===== src/rtl/mem_arbiter.sv =====
// Two-port arbiter and sequencer sharing one BRAM data port with a fixed read latency.
// Optional feature macro MEM_ARB_RR_EN: round-robin tie-break (default: port 0 fixed priority).
module mem_arbiter #(
    parameter int ADDR_W       = 17,
    parameter int READ_LATENCY = 1
) (
    input  logic              clk,
    input  logic              rstn,
    input  logic              r0_order,
    input  logic              r0_write,
    input  logic [3:0]        r0_we,
    input  logic [ADDR_W-1:0] r0_addr,
    input  logic [31:0]       r0_wdata,
    output logic              r0_accepted,
    output logic              r0_done,
    output logic [31:0]       r0_rdata,
    input  logic              r1_order,
    input  logic              r1_write,
    input  logic [3:0]        r1_we,
    input  logic [ADDR_W-1:0] r1_addr,
    input  logic [31:0]       r1_wdata,
    output logic              r1_accepted,
    output logic              r1_done,
    output logic [31:0]       r1_rdata,
    output logic [ADDR_W-1:0] a_mem,
    output logic [31:0]       sd_mem,
    input  logic [31:0]       ld_mem,
    output logic [3:0]        mem_write_flag,
    output logic              mem_read_flag,
    output logic              busy,
    output logic              grant
);

    localparam int               CNT_W    = (READ_LATENCY > 1) ? $clog2(READ_LATENCY) : 1;
    localparam logic [CNT_W-1:0] CNT_LOAD = CNT_W'(READ_LATENCY - 1);

    typedef enum logic [1:0] {IDLE, ISSUE, WAIT} state_t;

    state_t            state_q;
    logic              grant_q;
    logic              wr_q;
    logic [CNT_W-1:0]  cnt_q;
    logic [ADDR_W-1:0] a_mem_q;
    logic [31:0]       sd_mem_q;
    logic [3:0]        wflag_q;
    logic              rflag_q;
    logic [1:0]        acc_q;
    logic [1:0]        done_q;
    logic [31:0]       rdata0_q;
    logic [31:0]       rdata1_q;

    logic              any_order;
    logic              win_d;
    logic              sel_wr_d;
    logic [3:0]        sel_we_d;
    logic [ADDR_W-1:0] sel_addr_d;
    logic [31:0]       sel_wdata_d;

    // Winner selection only feeds registers, so no order reaches the memory pins combinationally.
    always_comb begin
        any_order = r0_order | r1_order;
        win_d     = r1_order & ~r0_order;
`ifdef MEM_ARB_RR_EN
        if (r0_order && r1_order) begin
            win_d = ~grant_q;
        end
`endif
        sel_wr_d    = win_d ? r1_write : r0_write;
        sel_we_d    = win_d ? r1_we    : r0_we;
        sel_addr_d  = win_d ? r1_addr  : r0_addr;
        sel_wdata_d = win_d ? r1_wdata : r0_wdata;
    end

    always_ff @(posedge clk or negedge rstn) begin
        if (!rstn) begin
            state_q  <= IDLE;
            grant_q  <= 1'b1;
            wr_q     <= 1'b0;
            cnt_q    <= '0;
            a_mem_q  <= '0;
            sd_mem_q <= '0;
            wflag_q  <= '0;
            rflag_q  <= 1'b0;
            acc_q    <= '0;
            done_q   <= '0;
            rdata0_q <= '0;
            rdata1_q <= '0;
        end else begin
            acc_q  <= '0;
            done_q <= '0;
            case (state_q)
                IDLE: begin
                    if (any_order) begin
                        state_q  <= ISSUE;
                        grant_q  <= win_d;
                        wr_q     <= sel_wr_d;
                        acc_q    <= win_d ? 2'b10 : 2'b01;
                        a_mem_q  <= sel_addr_d;
                        sd_mem_q <= sel_wdata_d;
                        wflag_q  <= sel_wr_d ? sel_we_d : 4'b0000;
                        rflag_q  <= ~sel_wr_d;
                    end
                end
                ISSUE: begin
                    wflag_q  <= '0;
                    rflag_q  <= 1'b0;
                    sd_mem_q <= '0;
                    if (wr_q) begin
                        state_q <= IDLE;
                        a_mem_q <= '0;
                        done_q  <= grant_q ? 2'b10 : 2'b01;
                    end else begin
                        state_q <= WAIT;
                        cnt_q   <= CNT_LOAD;
                    end
                end
                WAIT: begin
                    // a_mem is held here so the BRAM sees a stable address for the whole latency.
                    if (cnt_q == '0) begin
                        if (grant_q) begin
                            rdata1_q <= ld_mem;
                        end else begin
                            rdata0_q <= ld_mem;
                        end
                        done_q  <= grant_q ? 2'b10 : 2'b01;
                        state_q <= IDLE;
                        a_mem_q <= '0;
                    end else begin
                        cnt_q <= cnt_q - CNT_W'(1);
                    end
                end
                default: state_q <= IDLE;
            endcase
        end
    end

    assign r0_accepted    = acc_q[0];
    assign r1_accepted    = acc_q[1];
    assign r0_done        = done_q[0];
    assign r1_done        = done_q[1];
    assign r0_rdata       = rdata0_q;
    assign r1_rdata       = rdata1_q;
    assign a_mem          = a_mem_q;
    assign sd_mem         = sd_mem_q;
    assign mem_write_flag = wflag_q;
    assign mem_read_flag  = rflag_q;
    assign busy           = (state_q != IDLE);
    assign grant          = grant_q;

endmodule


===== config.mk =====
export PLATFORM = ihp-sg13g2
export DESIGN_NAME = mem_arbiter
export DESIGN_NICKNAME = d
export VERILOG_FILES = /design/src/rtl/mem_arbiter.sv
export SDC_FILE = /design/constraint.sdc
export NUM_CORES = 1
export LEC_CHECK = 0
export BUFFER_PORTS_ARGS = -buffer_cell sg13g2_buf_2
export CORE_ASPECT_RATIO = 0.9
export CORE_UTILIZATION = 45
export CTS_CLUSTER_DIAMETER = 60
export CTS_CLUSTER_SIZE = 8
export DETAILED_ROUTE_END_ITERATION = 16
export HOLD_SLACK_MARGIN = 0.1
export PLACE_DENSITY_LB_ADDON = 0.15
export SLEW_MARGIN = 15
export SYNTH_ARGS = -nofsm -noshare
export SYNTH_HDL_FRONTEND = slang
export SYNTH_SLANG_ARGS = --single-unit

===== constraint.sdc =====
create_clock -name clk -period 1.3 [get_ports clk]
set_input_delay 0.13 -clock clk [delete_from_list [all_inputs] [get_ports clk]]
set_output_delay 0.13 -clock clk [all_outputs]
set_load 0.05 [all_outputs]

Yosys cells after proc, flatten, opt, wreduce, memory -nomap -nowiden
Cells that the tools add are included.
Cells by class
  add/subtract/negate cells: 1
  eq/ne operators: 6
  multiplexer cells: 29
  bitwise logic cells: 6
  reduce and logical (&&, ||, !) cells: 12
Operators with widths (number)
  $mux 17: 4
  $mux 32: 2
  $pmux 32 s2: 1
  $pmux 17 s3: 1
  $mux 2: 9
  $mux 4: 3
  $ne 2x2->1 const B: 4
  $pmux 4 s2: 1
  $reduce_and 2->1: 4
  $pmux 2 s3: 1
  $reduce_and 3->1: 2
  $reduce_bool 2->1: 3
  $mux 1: 4
  $not 1->1: 4
  $pmux 1 s2: 2
  $pmux 2 s2: 1
  $reduce_and 4->1: 1
  $reduce_bool 3->1: 1
  $eq 2x1->1 const B: 1
  $eq 2x2->1 const B: 1
  $logic_not 2->1: 1
  $and 1x1->1: 1
  $or 1x1->1: 1
  $sub 1x1->1 const B: 1
Storage, ports and cells
  flip-flop bits (word level): 127

Logic depth before layout (Yosys ltp)
Gate-level depths: netlist of run 1.
  word-level depth: 6
  mapped depth: 6

Worst setup path after synthesis of run 1
OpenSTA, ideal clock, no wires.
  path kind: reg2reg
  from: register grant_q, in the netlist grant
  to: register rdata1_q[10], in the netlist r1_rdata[10]
  library setup time: 123 ps
  arrival time: 843 ps
  slack: 333 ps
  stages on the path, launching flop included: 6
  buffers on the path: 2
  period minus slack after synthesis: 967 ps
  cell sequence: dfrbpq_1 inv_1 and2_1 buf_8 buf_8 mux2_1
Between the ends
  cells in the longest elaborated chain, start to end: 1
RTL lines
  start, declared: RTL line 40  | logic grant_q;
  start signal, assigned: RTL line 95  | grant_q <= win_d;
  $reduce_and 3->1 (no source line)
  end signal, assigned: RTL line 121  | rdata1_q <= ld_mem;
  end, declared: RTL line 50  | logic [31:0] rdata1_q;
No other way between the ends.
A chain may end at the register's enable or synchronous reset.

Worst setup path in the final report of run 1
  from: register state_q[0]
  to: output busy
Between the ends
  cells in the longest elaborated chain, start to end: 1
RTL lines
  start, declared: RTL line 39  | state_t state_q;
  start signal, assigned: RTL line 76  | state_q <= IDLE;
  start signal, assigned: RTL line 94  | state_q <= ISSUE;
  start signal, assigned: RTL line 109  | state_q <= IDLE;
  $reduce_bool 2->1: RTL line 147  | assign busy = (state_q != IDLE);
  end, declared: RTL line 30  | output logic busy,
No other way between the ends.

==> summary.md, run 1 <==
| Metric | Value |
|---|---|
| Status | `finished, violations left` |
| Failing checks | `fanout limit` |
| Vias/cell | `between 5 and 6` |
| Total power draw | `approximately 21 mW` |
| Yosys reg bits | `~130` |
| Synth Instances | `approximately 440` |
| Ys flop type | `dfrbpq_1` |
| Complex-gate fraction of the synthesized area | `between 10% and 20%` |
| VDD IR max | `around 0.013 V` |
| Placer congestion estimate | `0.5821` |
| HPWL after DPL | `around 20 mm` |
| Synth unique cells | `25` |
| Worst-Skew Late Latency | `~0.36 ns` |
| Final Setup Violations | `0` |
| CTS root buf | `buf_8` |
| Number of global-route vias before repair | `approximately 5600` |
| Clock sinks | `approximately 130` |
| First-pass GRT wire length | `approximately 43 mm` |
| Pins Over Slew Limit | `0` |
| Simple-Gate Fraction of Synth Area | `under 10%` |
| Mux cell area share after synthesis | `12.69%` |
| Reg clk slew, reported paths | `~0.020 ns` |
| Layout area overhead | `64.16%` |
| Detailed Route Iter0 Violations | `between 200 and 300` |
| Top-level port count | `about 270` |
| XOR/XNOR Fraction of Synth Area | `0%` |
| Routed Antenna Nets | `0` |
| CTS Buf Count | `49` |
| Post-synth top cells | `126 x dfrbpq_1, 74 x o21ai_1, 70 x mux2_1` |
| Syn avg cell area | `between 20 and 25 µm²` |
| Layout cell share with drive strength beyond 1 | `36.31%` |
| 1st-pass router iterations | `4` |
| GRT overflow | `0` |
| # diodes | `0` |
| Clock tree buffer depth | `3` |
| Total of warnings raised by yosys | `1` |
| Worst-path fanout max | `8` |
| Hold Crit Start | `r0_write` |
| CP startpoint kind | `register` |
| Via count | `5266` |
| Cell taking the most area after synthesis | `dfrbpq_1` |
| Critical Path RT | `around 1.2 ns` |
| CP max stage delay | `0.23 ns` |
| WL per Instance | `30.70 µm` |
| Slew headroom | `86.28%` |
| CP max stage cell | `dfrbpq_1` |
| R2R Setup Slk | `roughly 0.09 ns` |
| Max_cap viols | `0` |
| Fmax | `slightly above 800 MHz` |
| Clock period minus worst slack | `1.217 ns` |
| Num tapcells | `0` |
| Total Routed Length | `around 29 mm` |
| Final worst-path cycle share | `roughly 94%` |
| PwrDens | `1269 mW/mm²` |
| Initial Utilization | `approximately 46%` |
| Die height | `between 150 and 200 µm` |
| Final Net Count | `between 1000 and 1500` |
| Critical Path End Type | `output port` |
| Setup TNS | `0 ns` |
| Leak Pwr | `526.4 nW` |
| Wl on Metal2 | `~16 mm` |
| Critical Path Most Common Cell | `buf_2` |
| Top cells by area, synth | `dfrbpq_1 62%, mux2_1 13%, o21ai_1 6.7%` |
| Reg-to-Reg Start | `state_q[0]` |
| Syn_nets | `between 500 and 600` |
| Sequential area share after synthesis | `between 60% and 70%` |
| Std cell rows | `37` |
| CP Data Arrival Time | `1.09 ns` |
| Main combinational cell family by area after synthesis | `compound AO/OA/AOI/OAI gates` |
| Largest net degree at the start of global routing | `17` |
| Skew final | `approximately 0.011 ns` |
| Worst setup path startpoint | `state_q[0]` |
| H-tree lvl count | `5` |
| Critical path class | `register to output port` |
| Max-fanout violation count | `1` |
| Post-route core utilization | `75.07%` |
| RSZ-0062 raised after global routing | `no` |
| GRT Overall Usage | `between 10% and 20%` |
| Die W | `just under 200 µm` |
| Metal3 WL | `around 12 mm` |
| Worst Max-Slew Pin Slew | `around 0.34 ns` |
| Hold crit path type | `input port to register` |
| Port Buffers | `approximately 270` |
| Cell area after synthesis | `between 0.01 and 0.015 mm²` |
| Fillers | `roughly 860` |
| Initial antenna violation count | `0` |
| CP Cell Sequence | `nor2_2 -> inv_2 -> buf_2 -> buf_2` |
| CTS tree | `built` |
| Most frequent cell after synthesis | `dfrbpq_1` |
| Final hold viol count | `0` |
| Top-area cell type share of the netlist area | `between 60% and 70%` |
| DRC | `0` |
| Routed length on Metal4 | `about 980 µm` |
| Core ar. | `about 0.022 mm²` |
| DIE AREA | `roughly 0.034 mm²` |
==> layout make-up <==
type / instances / area (µm²) / area share [%]
clock inverter: 2 / 10.89 / 0.06626
sequential: 126 / 6174 / 37.58
clock buffer: 49 / 1504 / 9.155
multi-input combinational: 266 / 3210 / 19.54
inverter: 12 / 67.13 / 0.4086
timing repair buffer: 487 / 5463 / 33.25
==> where the power goes <==
part / total, mW / switching, mW / internal (mW)
clock: 5.11 / 1.46 / 3.64
sequential: 8.42 / 0.655 / 7.76
combinational: 7.33 / 4.71 / 2.63
total: 20.9 / 6.82 / 14.0
==> what timing repair did <==
| action | CTS | global route |
|---|---|---|
| endpoints found under the hold margin | 121 | 0 |
| setup buffers | 0 | 0 |
| gates resized for setup | 0 | 3 |
| hold buffers | 142 | 0 |
| setup endpoints to repair | 0 | 11 |
==> worst max-delay path, delay by kind of cell (launching register included) <==
family	cells	cell delay (ns)
buf+inv	3	0.44
flops	1	0.23
simple gates	1	0.06
==> state kept, by name, summed over array words and instances (netlist names) <==
register,flops
r0_rdata,32
r1_rdata,32
sd_mem,32
a_mem,17
mem_write_flag,4
acc_q,2
done_q,2
state_q,2
grant,1
mem_read_flag,1
wr_q,1
==> metal layers <==
metal   global-route usage, %  vias to the layer above  part of all wire, %
Metal2                  29.36                     2445                   55
Metal5                      0                        -                    0
Metal3                  16.52                      126                   42
Metal4                 0.1835                        0                  3.4
Metal1                      -                     2695                    -
==> logic make-up after synthesis <==
group / Yosys count
flip-flops: 126
multiplexers: 70
AO/OA/AOI/OAI: 144
AND/OR/NAND/NOR: 52
buffers and inverters: 49
==> final timing paths <==
path / end / depth (start not counted)
max: busy / 4
min: mem_write_flag[0] / 4
max reg2reg: a_mem[13] / 6
min reg2reg: done_q[1] / 1
max in group asynchronous: r1_rdata[7] / 4
min in group asynchronous: acc_q[0] / 2
==> layout by cell type, fill, tap and decap left out <==
master,n
nand3_1,1
nand3b_1,17
inv_1,13
buf_8,40
dfrbpq_1,125
o21ai_1,74
buf_16,16
inv_2,1
a21oi_1,19
buf_1,57
buf_4,3
or2_1,1
nor2b_2,1
nor2b_1,3
nor2_1,3
nand2_2,1
buf_2,278
nor3_1,1
nand2_1,17
and2_1,3
a21o_1,18
dlygate4sd3_1,142
nand2b_1,2
mux2_1,70
dfrbpq_2,1
nor2_2,1
or3_1,1
a22oi_1,33
==> through the flow <==
step	setup WS [ns]	area, µm²	std cells	hold WS [ns]
2_1_floorplan	0.3332	10010	441	0.2270
3_3_place_gp	0.1596	12590	749	0.2714
3_5_place_dp	0.1067	12590	749	0.2763
4_1_cts	0.02119	16420	942	0.1146
5_1_grt	0.02347	16430	942	0.1515
6_report	0.08308	16430	942	0.1263
(Power assumes the default switching activity.)
==> inputs of run 2 (changes only) <==
==> constraint.sdc (replaced) <==
create_clock -name clk -period 1.25 [get_ports clk]
set_input_delay 0.125 -clock clk [delete_from_list [all_inputs] [get_ports clk]]
set_output_delay 0.125 -clock clk [all_outputs]
set_load 0.05 [all_outputs]
==> run 2 against run 1 <==
- the run still ends with fanout limit unresolved
- final cell count increased by 0.53%
- worst hold slack worse by 0.0058 ns
- critical path depth rose by 3
- sequential cell count unchanged
- via count is 3.9% higher
- largest cell class unchanged
- combinational power is 4.1% higher
- sequential power is 4.2% higher
- register-to-register slack about the same
- highest routed layer is now Metal5
==> summary.md, run 2 (synthesis gave the netlist of run 1 again) <==
| Metric | Value |
|---|---|
| HPWL after DPL | `20.97 mm` |
| Via count | `5470` |
| Postcts setup bufs | `0` |
| Hold slack | `approximately 0.12 ns` |
| Most common cell after layout, fill and taps aside | `buf_2` |
| Final worst-path cycle share | `93.10%` |
| R2R depth | `6` |
| Num tapcells | `0` |
| RSZ-0062 raised after global routing | `no` |
| Pins Over Slew Limit | `0` |
| Std cell rows | `37` |
| GRT Overall Usage | `11.56%` |
| Top-level port count | `268` |
| DIE AREA | `roughly 0.034 mm²` |
| H-tree lvl count | `5` |
| NetSw | `between 7 and 8 mW` |
| Net Sw Frac | `between 30% and 40%` |
| # diodes | `0` |
| Failing checks | `fanout limit` |
| Leak Pwr | `527.6 nW` |
| Reg-to-Reg Start | `state_q[1]` |
| Initial Utilization | `between 40 and 50%` |
| Area of the multi-input gates | `~0.0032 mm²` |
| Largest net degree at the start of global routing | `17` |
| CTS tree | `built` |
| DRC | `0` |
| Final Net Count | `approximately 1100` |
| Skew final | `0.006762 ns` |
| Critical Path End Type | `register` |
| WL per Instance | `slightly above 30 µm` |
| Total Routed Length | `between 20 and 30 mm` |
| Clock sinks | `around 130` |
| GRT overflow | `0` |
| Worst-Skew Late Latency | `0.37 ns` |
| Detailed Route Iter0 Violations | `283` |
| Layout cell share with drive strength beyond 1 | `36.01%` |
| Max-fanout violation count | `1` |
| Port Buffers | `~270` |
| Worst-path fanout max | `8` |
| Routed Antenna Nets | `0` |
| Initial antenna violation count | `0` |
| Max_cap viols | `0` |
| P_int | `approximately 15 mW` |
| Status | `finished, violations left` |
| Total power draw | `between 20 and 25 mW` |
| Fillers | `between 800 and 900` |
| Final hold viol count | `0` |
| 1st-pass router iterations | `4` |
| VDD IR max | `roughly 0.0099 V` |
| Number of global-route vias before repair | `5805` |
| CP startpoint kind | `input port` |
| Worst Max-Slew Pin Slew | `between 0.2 and 0.3 ns` |
| Metal4 global-route usage | `less than 1%` |
| Commonest cells after routing, fill and taps aside | `277 x buf_2, 141 x dlygate4sd3_1, 125 x dfrbpq_1` |
| Die height | `between 150 and 200 µm` |
| Die W | `192.2 µm` |
| Slew headroom | `89.87%` |
| Core ar. | `around 0.022 mm²` |
| Clock period minus worst slack | `around 1.2 ns` |
| RR Endpoint | `a_mem[12]` |
| CP Data Arrival Time | `between 1 and 1.5 ns` |
| Critical Path RT | `~1.5 ns` |
| Fmax | `around 860 MHz` |
| Reg clk slew, reported paths | `approximately 0.020 ns` |
| Flip-flop and latch area | `between 0.006 and 0.007 mm²` |
| CTS root buf | `buf_8` |
| CTS Buf Count | `slightly below 50` |
| Comb power frac | `approximately a third` |
| GR peak layer | `Metal2` |
| PwrDens | `1317 mW/mm²` |
| Vias/cell | `a little under 6` |
| Sequential share of power | `40.5%` |
| Clock power frac | `between 20% and 30%` |
| Placer congestion estimate | `roughly 0.6` |
| GR Util Metal2 | `just under 30%` |
| Final Setup Violations | `0` |
| Metal3 Use GR | `17.25%` |
| Layout area overhead | `64.45%` |
| Critical path class | `input port to register` |
| R2R Setup Slk | `approximately 0.10 ns` |
| Setup TNS | `0 ns` |
| Hold crit path type | `input port to async pin` |
| Clock tree buffer depth | `3` |
| First-pass GRT wire length | `approximately 44 mm` |
[run 2: cell types whose count changed in the layout (fill, tap and decap cells not counted), sizes merged]
| cell | change |
|---|---|
| buf | +6 |
| dlygate4sd3 | -1 |
[run 2: worst max path at each step]
| stage | startpoint | end | slack [ns] | cells past startpoint |
|---|---|---|---|---|
| final | r1_order | sd_mem[21] | 0.09 | 7 |
| after global routing | state_q[1] | a_mem[15] | 0.02 | 6 |
| after CTS | state_q[0] | busy | 0.0007 | 5 |
| after detailed placement | state_q[1] | r1_rdata[2] | 0.13 | 4 |
| after global placement | state_q[1] | r1_rdata[5] | 0.16 | 4 |
| after floorplan | grant | r1_rdata[10] | 0.28 | 5 |
[run 2: critical path: stages]
cell and delay (ns):
buf_2 0.09, nor2b_1 0.26, buf_4 0.21, buf_1 0.12, a22oi_1 0.09, dlygate4sd3_1 0.42
o21ai_1 0.08
[run 2: final cells by class]
cell class / instances / share of cell area, %
clock buffers: 49 / 9.139
repair buffers: 492 / 33.35
clock inverters: 2 / 0.06614
inverters: 12 / 0.4299
flip-flops and latches: 126 / 37.52
multi-input cells: 266 / 19.50
[run 2: repair_timing]
| action | 4_1_cts | 5_1_grt |
|---|---|---|
| hold endpoints to repair | 120 | 0 |
| hold buffers | 141 | 0 |
| setup endpoints to repair | 1 | 9 |
| gates resized for setup | 1 | 5 |
[run 2: stage by stage]
| stage | cells | worst slack, ns | utilization [%] | area (µm²) |
|---|---|---|---|---|
| 6_report | 947 | 0.08626 | 75.20 | 16460 |
| 5_1_grt | 947 | 0.02488 | 75.20 | 16460 |
| 4_1_cts | 947 | 0.0006901 | 75.10 | 16440 |
| 3_5_place_dp | 755 | 0.1334 | 57.64 | 12610 |
| 3_3_place_gp | 755 | 0.1590 | 57.64 | 12610 |
| 2_1_floorplan | 441 | 0.2832 | - | 10010 |
[run 2: power by group through the flow]
stage | clock network, mW | logic (mW) | registers [mW]
floorplan | 0 | 2.02 | 11.6
detailed placement | 0 | 7.09 | 8.78
global placement | 0 | 7.04 | 8.72
CTS | 5.32 | 7.57 | 8.76
finish | 5.28 | 7.63 | 8.77
global route | 5.54 | 8.02 | 8.91
[run 2: layer usage]
| layer | wire, µm | vias up |
|---|---|---|
| Metal5 | 4 | - |
| Metal4 | 1413 | 2 |
| Metal3 | 12390 | 161 |
| Metal2 | 15740 | 2600 |
| Metal1 | - | 2707 |
